[src/rtl/apb_pkg.sv]
// Shared types and constants for the APB requester and its area-block completer.
package apb_pkg;

  localparam int unsigned APB_ADDR_W = 32;
  localparam int unsigned APB_DATA_W = 32;
  localparam int unsigned TO_CNT_W   = 8;

  // Register map of the rectangle-area completer.
  localparam logic [APB_ADDR_W-1:0] SIDE_A_ADDR = 32'h0000_0000;
  localparam logic [APB_ADDR_W-1:0] SIDE_B_ADDR = 32'h0000_0004;
  localparam logic [APB_ADDR_W-1:0] AREA_ADDR   = 32'h0000_0008;

  typedef enum logic [1:0] {
    IDLE   = 2'd0,
    SETUP  = 2'd1,
    ACCESS = 2'd2,
    RESP   = 2'd3
  } apb_state_e;

  // Last counter value allowed before an ACCESS phase is aborted.
  function automatic logic [TO_CNT_W-1:0] to_limit(input int unsigned cycles);
    return TO_CNT_W'(cycles - 1);
  endfunction

endpackage

[src/rtl/apb_timeout_cnt.sv]
// ACCESS-phase wait counter; flags the cycle in which the PREADY budget is spent.
module apb_timeout_cnt
  import apb_pkg::*;
#(
  parameter int unsigned TIMEOUT_CYCLES = 16
) (
  input  logic clk,
  input  logic rst,
  input  logic clr,
  input  logic inc,
  output logic expired_c
);

  localparam logic [TO_CNT_W-1:0] LIMIT = to_limit(TIMEOUT_CYCLES);

  logic [TO_CNT_W-1:0] cnt_q;
  logic [TO_CNT_W-1:0] cnt_d;

  always_comb begin
    cnt_d = cnt_q;
    if (clr) begin
      cnt_d = '0;
    end else if (inc) begin
      cnt_d = cnt_q + TO_CNT_W'(1);
    end
  end

  always_ff @(posedge clk) begin
    if (rst) begin
      cnt_q <= '0;
    end else begin
      cnt_q <= cnt_d;
    end
  end

  assign expired_c = (cnt_q == LIMIT);

endmodule

[src/rtl/apb_master.sv]
// APB requester: one command at a time through SETUP/ACCESS, with a PREADY timeout
// and a held response until the consumer takes it.
module apb_master
  import apb_pkg::*;
#(
  parameter int unsigned ADDR_W         = APB_ADDR_W,
  parameter int unsigned DATA_W         = APB_DATA_W,
  parameter int unsigned TIMEOUT_CYCLES = 16
) (
  input  logic              PCLK,
  input  logic              PRESET,
  input  logic              cmd_valid,
  output logic              cmd_ready,
  input  logic              cmd_write,
  input  logic [ADDR_W-1:0] cmd_addr,
  input  logic [DATA_W-1:0] cmd_wdata,
  output logic              rsp_valid,
  input  logic              rsp_ready,
  output logic [DATA_W-1:0] rsp_rdata,
  output logic              rsp_err,
  output logic              PSEL,
  output logic              PENABLE,
  output logic              PWRITE,
  output logic [ADDR_W-1:0] PADDR,
  output logic [DATA_W-1:0] PWDATA,
  input  logic [DATA_W-1:0] PRDATA,
  input  logic              PREADY
);

  apb_state_e        state_q,     state_d;
  logic              cmd_ready_q, cmd_ready_d;
  logic              rsp_valid_q, rsp_valid_d;
  logic [DATA_W-1:0] rsp_rdata_q, rsp_rdata_d;
  logic              rsp_err_q,   rsp_err_d;
  logic              psel_q,      psel_d;
  logic              penable_q,   penable_d;
  logic              pwrite_q,    pwrite_d;
  logic [ADDR_W-1:0] paddr_q,     paddr_d;
  logic [DATA_W-1:0] pwdata_q,    pwdata_d;

  logic to_clr;
  logic to_inc;
  logic to_expired_c;

  apb_timeout_cnt #(
    .TIMEOUT_CYCLES(TIMEOUT_CYCLES)
  ) u_timeout (
    .clk       (PCLK),
    .rst       (PRESET),
    .clr       (to_clr),
    .inc       (to_inc),
    .expired_c (to_expired_c)
  );

  // Next state and next registered outputs.
  always_comb begin
    state_d     = state_q;
    cmd_ready_d = cmd_ready_q;
    rsp_valid_d = rsp_valid_q;
    rsp_rdata_d = rsp_rdata_q;
    rsp_err_d   = rsp_err_q;
    psel_d      = psel_q;
    penable_d   = penable_q;
    pwrite_d    = pwrite_q;
    paddr_d     = paddr_q;
    pwdata_d    = pwdata_q;
    to_clr      = 1'b0;
    to_inc      = 1'b0;

    case (state_q)
      IDLE: begin
        cmd_ready_d = 1'b1;
        if (cmd_valid && cmd_ready_q) begin
          state_d     = SETUP;
          cmd_ready_d = 1'b0;
          psel_d      = 1'b1;
          penable_d   = 1'b0;
          pwrite_d    = cmd_write;
          paddr_d     = cmd_addr;
          pwdata_d    = cmd_wdata;
        end
      end

      SETUP: begin
        state_d   = ACCESS;
        penable_d = 1'b1;
        to_clr    = 1'b1;
      end

      ACCESS: begin
        // A completing PREADY takes priority over a timeout in the same cycle.
        if (PREADY) begin
          state_d     = RESP;
          psel_d      = 1'b0;
          penable_d   = 1'b0;
          rsp_valid_d = 1'b1;
          rsp_err_d   = 1'b0;
          rsp_rdata_d = pwrite_q ? '0 : PRDATA;
        end else if (to_expired_c) begin
          state_d     = RESP;
          psel_d      = 1'b0;
          penable_d   = 1'b0;
          rsp_valid_d = 1'b1;
          rsp_err_d   = 1'b1;
          rsp_rdata_d = '0;
        end else begin
          to_inc = 1'b1;
        end
      end

      RESP: begin
        if (rsp_ready) begin
          state_d     = IDLE;
          rsp_valid_d = 1'b0;
          cmd_ready_d = 1'b1;
        end
      end

      default: begin
        state_d = IDLE;
      end
    endcase
  end

  always_ff @(posedge PCLK) begin
    if (PRESET) begin
      state_q     <= IDLE;
      cmd_ready_q <= 1'b0;
      rsp_valid_q <= 1'b0;
      rsp_rdata_q <= '0;
      rsp_err_q   <= 1'b0;
      psel_q      <= 1'b0;
      penable_q   <= 1'b0;
      pwrite_q    <= 1'b0;
      paddr_q     <= '0;
      pwdata_q    <= '0;
    end else begin
      state_q     <= state_d;
      cmd_ready_q <= cmd_ready_d;
      rsp_valid_q <= rsp_valid_d;
      rsp_rdata_q <= rsp_rdata_d;
      rsp_err_q   <= rsp_err_d;
      psel_q      <= psel_d;
      penable_q   <= penable_d;
      pwrite_q    <= pwrite_d;
      paddr_q     <= paddr_d;
      pwdata_q    <= pwdata_d;
    end
  end

  assign cmd_ready = cmd_ready_q;
  assign rsp_valid = rsp_valid_q;
  assign rsp_rdata = rsp_rdata_q;
  assign rsp_err   = rsp_err_q;
  assign PSEL      = psel_q;
  assign PENABLE   = penable_q;
  assign PWRITE    = pwrite_q;
  assign PADDR     = paddr_q;
  assign PWDATA    = pwdata_q;

endmodule
[config.mk]
export PLATFORM = ihp-sg13g2
export DESIGN_NAME = apb_master
export DESIGN_NICKNAME = d
export VERILOG_FILES = /design/src/rtl/apb_pkg.sv /design/src/rtl/apb_timeout_cnt.sv /design/src/rtl/apb_master.sv
export SDC_FILE = /design/constraint.sdc
export NUM_CORES = 1
export LEC_CHECK = 0
export BUFFER_PORTS_ARGS = -buffer_cell sg13g2_buf_2
export CAP_MARGIN = 10
export CORE_MARGIN = 24
export CORE_UTILIZATION = 54
export CTS_CLUSTER_SIZE = 4
export DETAILED_ROUTE_END_ITERATION = 6
export GPL_ROUTABILITY_DRIVEN = 1
export GPL_TIMING_DRIVEN = 0
export PLACE_DENSITY = 0.88
export SLEW_MARGIN = 20
export SYNTH_ARGS = -nofsm -noshare
export SYNTH_HDL_FRONTEND = slang
export SYNTH_SLANG_ARGS = --single-unit
[constraint.sdc]
create_clock -name PCLK -period 2.9 [get_ports PCLK]
set_input_delay 0.29 -clock PCLK [delete_from_list [all_inputs] [get_ports PCLK]]
set_output_delay 0.29 -clock PCLK [all_outputs]
set_load 0.005 [all_outputs]
[ihp-sg13g2_excerpts/config.mk]
# From ihp-sg13g2/config.mk (excerpt)
# A value set with ?= is a default, which the design's own settings replace.
export DONT_USE_CELLS += \
sg13g2_lgcp_1 \
sg13g2_sighold \
sg13g2_slgcp_1 \
sg13g2_dfrbp_2
export IO_PLACER_V ?= Metal2
export IO_PLACER_H ?= Metal3
export MIN_ROUTING_LAYER    ?= Metal2
export MAX_ROUTING_LAYER    ?= Metal5
[ihp-sg13g2_excerpts/tech.lef]
# From ihp-sg13g2/lef/sg13g2_tech.lef (excerpt)
LAYER Metal1
  TYPE ROUTING ;
  DIRECTION HORIZONTAL ;
  PITCH 0.42 ;
  WIDTH 0.16 ;
END Metal1
LAYER Metal2
  TYPE ROUTING ;
  DIRECTION VERTICAL ;
  PITCH 0.48 ;
  WIDTH 0.20 ;
END Metal2
LAYER Metal3
  TYPE ROUTING ;
  DIRECTION HORIZONTAL ;
  PITCH 0.42 ;
  WIDTH 0.20 ;
END Metal3
LAYER Metal4
  TYPE ROUTING ;
  DIRECTION VERTICAL ;
  PITCH 0.48 ;
  WIDTH 0.20 ;
END Metal4
LAYER Metal5
  TYPE ROUTING ;
  DIRECTION HORIZONTAL ;
  PITCH 0.42 ;
  WIDTH 0.20 ;
END Metal5
# From ihp-sg13g2/lef/sg13g2_stdcell.lef (excerpt)
SITE CoreSite
  CLASS CORE ;
  SIZE 0.48 BY 3.78 ;
END CoreSite
[ihp-sg13g2_excerpts/setRC.tcl]
# From ihp-sg13g2/setRC.tcl (excerpt)
# Resistance in kohm and capacitance in pF, per um of wire. Final timing uses extracted values instead.
set_layer_rc -layer Metal2 -resistance 2.53519E-03 -capacitance 1.69121E-04
set_layer_rc -layer Metal3 -resistance 1.54329E-03 -capacitance 1.82832E-04
set_layer_rc -layer Metal4 -resistance 6.31424E-04 -capacitance 1.66454E-04
set_layer_rc -layer Metal5 -resistance 6.84051E-04 -capacitance 8.57431E-05
set_wire_rc -signal -resistance 2.07259E-03 -capacitance 1.73072E-04
set_wire_rc -clock -resistance 2.48603E-03 -capacitance 1.44812E-04
[ihp-sg13g2_excerpts/cells.lib]
/* Parts of the Liberty data used for synthesis and timing (excerpt, values as in the source). It
   holds, for a selection of cell families, the type with the most total area after synthesis. Some
   cells of the worst setup path after synthesis are included. Delay tables are given for some arcs
   of that path, cut to the rows and columns near its slews and loads. The other tables are samples,
   cut to their first index points. Other cells, attributes and tables are omitted. */
/* ihp-sg13g2/lib/sg13g2_stdcell_typ_1p20V_25C.lib */
library (sg13g2_stdcell_typ_1p20V_25C) {
  delay_model : table_lookup;
  capacitive_load_unit (1,pf);
  leakage_power_unit : "1pW";
  time_unit : "1ns";
  voltage_unit : "1V";
  nom_temperature : 25;
  nom_voltage : 1.2;
  operating_conditions (sg13g2_stdcell_typ_1p20V_25C) {
    process : 1;
    temperature : 25;
    voltage : 1.2;
  }
  power_lut_template (POWER_7x7ds1) {
    variable_1 : input_transition_time;
    variable_2 : total_output_net_capacitance;
  }
  lu_table_template (TIMING_DELAY_7x7ds1) {
    variable_1 : input_net_transition;
    variable_2 : total_output_net_capacitance;
  }
  power_lut_template (passive_POWER_7x1ds1) {
    variable_1 : input_transition_time;
  }
  cell (sg13g2_a21oi_1) {
    area : 9.072;
    cell_leakage_power : 114.477;
    pin (Y) {
      direction : "output";
      function : "!((A1*A2)+B1)";
      timing () {
        related_pin : "A1";
        timing_sense : negative_unate;
        timing_type : combinational;
        cell_rise (TIMING_DELAY_7x7ds1) {
          index_1 ("0.0186, 0.0966");
          index_2 ("0.001, 0.0234");
          values ( \
            "0.0469102, 0.178703", \
            "0.0726478, 0.211162" \
          );
        }
      }
    }
    pin (A1) {
      direction : "input";
      capacitance : 0.00301392;
      rise_capacitance : 0.00298592;
      fall_capacitance : 0.00304192;
    }
    pin (A2) {
      direction : "input";
      capacitance : 0.00304949;
      rise_capacitance : 0.00309582;
      fall_capacitance : 0.00300316;
    }
    pin (B1) {
      direction : "input";
      capacitance : 0.00287829;
      rise_capacitance : 0.0029488;
      fall_capacitance : 0.00280779;
    }
  }
  cell (sg13g2_buf_4) {
    area : 14.5152;
    pin (X) {
      direction : "output";
      function : "A";
      timing () {
        related_pin : "A";
        timing_sense : positive_unate;
        timing_type : combinational;
        cell_fall (TIMING_DELAY_7x7ds1) {
          index_1 ("0.0186, 0.0966, 0.174");
          index_2 ("0.001, 0.0936");
          values ( \
            "0.0624446, 0.126646", \
            "0.0998451, 0.165055", \
            "0.124525, 0.191821" \
          );
        }
      }
    }
    pin (A) {
      direction : "input";
      capacitance : 0.00370215;
      rise_capacitance : 0.0038592;
      fall_capacitance : 0.00354511;
    }
  }
  cell (sg13g2_dfrbpq_1) {
    area : 48.9888;
    cell_leakage_power : 510.516;
    pin (Q) {
      direction : "output";
      function : "IQ";
      timing () {
        related_pin : "CLK";
        timing_sense : non_unate;
        timing_type : rising_edge;
        cell_fall (TIMING_DELAY_7x7ds1) {
          index_1 ("0.0186, 0.0966");
          index_2 ("0.001, 0.0234, 0.039");
          values ( \
            "0.154285, 0.209118, 0.243731", \
            "0.191894, 0.246853, 0.281603" \
          );
        }
      }
    }
    pin (CLK) {
      direction : "input";
      capacitance : 0.00276968;
      rise_capacitance : 0.00296935;
      fall_capacitance : 0.00253673;
      internal_power () {
        rise_power (passive_POWER_7x1ds1) {
          index_1 ("0.0186, 0.0966");
          values ( \
            "0.0110468, 0.0106605" \
          );
        }
      }
    }
    pin (D) {
      direction : "input";
      capacitance : 0.00141962;
      rise_capacitance : 0.00140953;
      fall_capacitance : 0.00142972;
    }
    pin (RESET_B) {
      direction : "input";
      capacitance : 0.00508666;
      rise_capacitance : 0.00509659;
      fall_capacitance : 0.00507838;
    }
    ff (IQ,IQN) {
      clear : "RESET_B'";
      clocked_on : "CLK";
      next_state : "D";
    }
  }
  cell (sg13g2_nand2_1) {
    area : 7.2576;
    cell_leakage_power : 81.2456;
    pin (Y) {
      direction : "output";
      function : "!(A*B)";
      timing () {
        related_pin : "B";
        timing_sense : negative_unate;
        timing_type : combinational;
        cell_fall (TIMING_DELAY_7x7ds1) {
          index_1 ("0.0186, 0.0966, 0.174");
          index_2 ("0.001, 0.0234");
          values ( \
            "0.0350609, 0.128175", \
            "0.0596944, 0.16506", \
            "0.0739712, 0.196359" \
          );
        }
      }
      internal_power () {
        related_pin : "B";
        rise_power (POWER_7x7ds1) {
          index_1 ("0.0186, 0.0966");
          index_2 ("0.001, 0.0234, 0.039");
          values ( \
            "0.00191815, 0.00206323, 0.00203896", \
            "0.00176814, 0.00192937, 0.00193448" \
          );
        }
      }
    }
    pin (A) {
      direction : "input";
      capacitance : 0.00288593;
      rise_capacitance : 0.00292764;
      fall_capacitance : 0.00284422;
    }
    pin (B) {
      direction : "input";
      capacitance : 0.00297812;
      rise_capacitance : 0.00309603;
      fall_capacitance : 0.0028602;
    }
  }
  cell (sg13g2_nand2b_1) {
    area : 9.072;
    pin (Y) {
      direction : "output";
      function : "!(!A_N*B)";
      timing () {
        related_pin : "A_N";
        timing_sense : positive_unate;
        timing_type : combinational;
        cell_fall (TIMING_DELAY_7x7ds1) {
          index_1 ("0.0186, 0.0966");
          index_2 ("0.001, 0.0234, 0.039");
          values ( \
            "0.0626503, 0.158686, 0.222765", \
            "0.0948581, 0.191487, 0.25572" \
          );
        }
      }
    }
    pin (A_N) {
      direction : "input";
      capacitance : 0.00224218;
      rise_capacitance : 0.0022721;
      fall_capacitance : 0.00221226;
    }
    pin (B) {
      direction : "input";
      capacitance : 0.00302537;
      rise_capacitance : 0.00314371;
      fall_capacitance : 0.00290704;
    }
  }
  cell (sg13g2_nor3_2) {
    area : 16.3296;
    pin (Y) {
      direction : "output";
      function : "!(A+B+C)";
      timing () {
        related_pin : "C";
        timing_sense : negative_unate;
        timing_type : combinational;
        cell_rise (TIMING_DELAY_7x7ds1) {
          index_1 ("0.0186, 0.0966, 0.174");
          index_2 ("0.001, 0.0468, 0.078");
          values ( \
            "0.0462979, 0.253526, 0.390759", \
            "0.0695274, 0.282839, 0.420789", \
            "0.0837911, 0.313448, 0.451341" \
          );
        }
      }
    }
    pin (A) {
      direction : "input";
      capacitance : 0.00575969;
      rise_capacitance : 0.00569391;
      fall_capacitance : 0.00582547;
    }
    pin (B) {
      direction : "input";
      capacitance : 0.0057518;
      rise_capacitance : 0.00575015;
      fall_capacitance : 0.00575344;
    }
    pin (C) {
      direction : "input";
      capacitance : 0.00557185;
      rise_capacitance : 0.00574315;
      fall_capacitance : 0.00540054;
    }
  }
}
==> Use of the excerpt's cells after synthesis <==
{ "synth_cells_by_type": {"columns": ["cell_type", "count", "total_area_um2"], "rows": [
  ["dfrbpq_1", 112, 5486.7],
  ["nand2_1", 166, 1204.8],
  ["a21oi_1", 108, 979.8],
  ["nand2b_1", 4, 36.3],
  ["nor3_2", 1, 16.3],
  ["buf_4", 1, 14.5],
  ["types not in the excerpt (21)", 120, 1192.1],
  ["all cells", 512, 8930.5]
]} }

==> Worst setup path after synthesis, arc by arc <==
No wires, ideal clock.
{ "synth_path_start": {"kind": "reg2reg", "launch_clock_arrival_ns": 0.0000} }
{ "synth_path_arcs": {"columns": ["cell_type", "arc", "edge_in_out", "input_transition_ns", "fanout", "output_load_pF", "cell_delay_ns", "t_out_ns"], "rows": [
  ["dfrbpq_1", "CLK -> Q", "rise -> fall", 0.0000, 7, 0.0220, 0.1967, 0.1967],
  ["nand2b_1", "A_N -> Y", "fall -> fall", 0.0746, 1, 0.0036, 0.0968, 0.2934],
  ["buf_4", "A -> X", "fall -> fall", 0.0439, 9, 0.0277, 0.0932, 0.3866],
  ["nor3_2", "C -> Y", "fall -> rise", 0.0366, 5, 0.0323, 0.1943, 0.5809],
  ["buf_8", "A -> X", "rise -> rise", 0.2354, 10, 0.0310, 0.1448, 0.7258],
  ["nand2_1", "B -> Y", "rise -> fall", 0.0386, 1, 0.0030, 0.0502, 0.7759],
  ["a21oi_1", "A1 -> Y", "fall -> rise", 0.0318, 1, 0.0014, 0.0537, 0.8296]
]} }
{ "synth_path_end": {"arrival_ns": 0.8296, "t_required_ns": 2.7738, "setup_slack_ns": 1.9442} }

==> summary.md <==
| Metric | Value |
|---|---|
| Slew margin rel. | 88.50% |
| Crit path max fanout | 8 |
| Gr busiest metal | Metal2 |
| Slew @ Worst Pin | 0.2883 ns |
| Well-Tap Cells | 0 |
| Initial antenna violation count | 0 |
| Post-DP HPWL | 19.09 mm |
| Vias in the first global route | 4,738 |
| CP Capture Type | flip-flop |
| CTS clk-pin slew, worst paths | 0.04 ns |
| Clk Latency, worst-skew pair | 0.33 ns |
| Fin cells | 877 |
| Ports | 204 |
| Proportion of layout cells with a drive suffix above 1 | 27.71% |
| CP Data Required Time | 3.10 ns |
| Post-DRT Antenna Nets | 0 |
| Cell area after synthesis | 8930 um^2 |
| Die ar. | 31,190 um^2 |
| First-pass GRT wire length | 33.78 mm |
| Final period utilization | 51.86% |
| Leak | 311.3 nW |
| Core area | 15,990 um^2 |
| Via count of the routed design | 4,633 |
| Setup WS pre-CTS | 1.401 ns |
| Die width | 176.6 um |
| Metal4 usage | 0% |
| Clock network power share | 22.8% |
| CTS buffer count | 17 |
| DR iter-0 viols | 228 |
| Slowest-stage cell, CP | dfrbpq_1 |
| Synthesized instance count | 512 |
| Initial Util | 55.86% |
| Final setup fails | 0 |
| Max stage delay on crit path | 0.23 ns |
| Design area | 12,210 um^2 |
| Power Dens Cells | 277.3 nW/um^2 |
| Fillers | 696 |
| CTS tree | built |
| Sw frac | 17.54% |
| Warnings from Yosys | 1 |
| Failing checks | fanout limit |
| Clk_skew | 0.003508 ns |
| Final hold vios | 0 |
| Gr usage total | 9.716% |
| Port-buffer cells | 202 |
| Routed WL | 22.78 mm |
| Grt Metal3 use | 15.61% |
| Grt ovf | 0 |
| Setup WS post-layout | 1.396 ns |
| Yosys reg bits | 112 |
| Post-DR vias/cell | 5.283 |
| Hold crit path type | in -> reg |
| Root Driver | buf_4 |
| Clock Path Buffers | 2 |
| Final hold slack | 0.1243 ns |
| Sequential share of power | 66.2% |
| Drt drc | 0 |
| Slew Viols, Final | 0 |
| H-tree depth | 4 |
| Number of cells in the design after placement | 860 |
| Startpoint Class | flip-flop |
| WP data arrival | 1.71 ns |
| RSZ-0062 raised after global routing | false |
| Gates resized, CTS repair | 0 |
| Largest net degree at the start of global routing | 17 |
| Layout net count | 981 |
| Area Growth Syn to Fin | 36.77% |
| Minimum clock period | 1.504 ns |
| GR Layer Usage Metal2 | 24.20% |
| Synth cell types | 27 |
| DP Area | 11,820 um^2 |
| Post-CTS setup buffer count | 0 |
| WS Path Type | reg -> reg |
| Net Sw Power | 0.5940 mW |
| CP Cell Sequence | nor2_1 -> and3_1 -> buf_2 -> buf_8 -> buf_1 -> buf_8 -> buf_1 -> nand2_1 -> a21oi_1 |
| Wire per inst | 25.97 um |
| Hold-fix buffers, CTS | 0 |
| Max-fanout violation count | 1 |
| Final TNS setup | 0 ns |
| Max IR drop VDD | 3.901 mV |
| Seq/Total Area, Yosys | 61.44% |
| Maxcap violations | 0 |
| Syn Area/Cell | 17.44 um^2 |
| TritonCTS sink count | 112 |
| Status | complete, but fails checks |
| Row Count | 33 |
| F_max | 665.0 MHz |
| Logic pwr share | 11.0% |
| Ant diodes | 0 |
| Die Span Y | 176.6 um |
| RD Place Congestion | 0.6101 |
| DR pass1 iterations | 4 |
| Pint | 2.792 mW |
## cells by family (layout without fill, tap and decap cells)
family | after synthesis | in the layout | synth area share (%)
and+or+nand+nor | 205 | 205 | 17.92
other | 1 | 112 | 0.08127
buffers and inverters | 42 | 296 | 4.937
xor gates and xnor gates | 2 | 2 | 0.3251
DFF | 112 | 112 | 61.44
AOI/OAI and AO/OA | 150 | 150 | 15.30
## final cells by class
type,count,area (um^2),share of cell area (%)
Sequential cell,112,5487,44.92
Inverter,4,21.77,0.1783
Clock buffer,17,391.9,3.209
Tie cell,112,812.9,6.655
Multi-Input combinational cell,357,2996,24.52
Timing Repair Buffer,237,2087,17.08
Buffer,38,419.1,3.431
## placed cells by master, fill, tap and decap left out, drive strengths merged, types with 3 or more instances in the layout
cell	count
inv	4
buf	292
nor2b	6
and4	3
nand3	3
nand4	3
nor3	3
nand2b	4
dfrbpq	112
tiehi	112
nand2	166
nor2	9
o21ai	41
a21oi	109
## power by group through the flow
| stage | clock, mW | combinational [mW] | sequential, mW |
|---|---|---|---|
| after detailed placement | 0 | 0.367 | 2.27 |
| after global placement | 0 | 0.335 | 2.26 |
| after CTS | 0.782 | 0.369 | 2.24 |
| after floorplan | 0 | 0.178 | 2.26 |
| after global routing | 0.837 | 0.411 | 2.25 |
| final | 0.771 | 0.373 | 2.24 |
## stage by stage
| step | power (mW) | utilization (%) |
|---|---|---|
| floorplan | 2.441 | - |
| global placement | 2.598 | 72.36 |
| detailed placement | 2.634 | 73.95 |
| CTS | 3.394 | 76.40 |
| global route | 3.496 | 76.40 |
| finish | 3.387 | 76.40 |
## critical path, delay by kind of cell, from the launching register on
kind / cells / cell delay (ns)
compound gates: 1 / 0.08
buf+inv: 5 / 0.69
flops: 1 / 0.23
simple gates: 3 / 0.38
## final timing paths
kind | start | end | slack (ns) | cells after the start
max | state_q[0]$_SDFFE_PP0P_ | PWDATA[19]$_SDFFE_PP0P_ | 1.40 | 9
min | cmd_addr[19] | PADDR[19]$_SDFFE_PP0P_ | 0.12 | 3
max reg2reg | state_q[0]$_SDFFE_PP0P_ | PWDATA[19]$_SDFFE_PP0P_ | 1.40 | 9
min reg2reg | rsp_err$_SDFFE_PP0P_ | rsp_err$_SDFFE_PP0P_ | 0.29 | 2
## sequential cells by signal, summed over array words and instances, names as in the netlist
name and flops:
PWRITE 1, rsp_err 1, rsp_valid 1, u_timeout.cnt_q 8, PADDR 32, PENABLE 1
rsp_rdata 32, PWDATA 32, state_q 2, cmd_ready 1, PSEL 1
## cell usage after synthesis
cell | number | area (um^2)
nand2b_1 | 4 | 36.29
nand2_1 | 166 | 1205
and3_1 | 1 | 12.70
a21oi_2 | 1 | 14.52
dfrbpq_1 | 112 | 5487
nor2b_2 | 1 | 12.70
buf_2 | 12 | 108.9
buf_1 | 18 | 130.6
or2_1 | 1 | 9.072
xnor2_1 | 2 | 29.03
nor3_2 | 1 | 16.33
nor3_1 | 2 | 18.14
buf_8 | 7 | 165.1
nor2_1 | 9 | 65.32
nor2b_1 | 5 | 45.36
nor4_2 | 1 | 21.77
and4_1 | 3 | 43.55
inv_1 | 4 | 21.77
nand3_1 | 3 | 27.22
nor4_1 | 1 | 10.89
tiehi | 1 | 7.258
and2_1 | 2 | 18.14
buf_4 | 1 | 14.52
o21ai_1 | 41 | 372.0
a21oi_1 | 108 | 979.8
nand4_1 | 3 | 32.66
nand3b_1 | 2 | 25.40
## layer usage
metal	share of wire [%]	vias to the layer above	routed length, um
Metal2	53	2138	12080
Metal1	-	2411	-
Metal4	1.6	0	373
Metal5	0	-	0
Metal3	45	84	10320
Power figures use the tool's default switching activity.
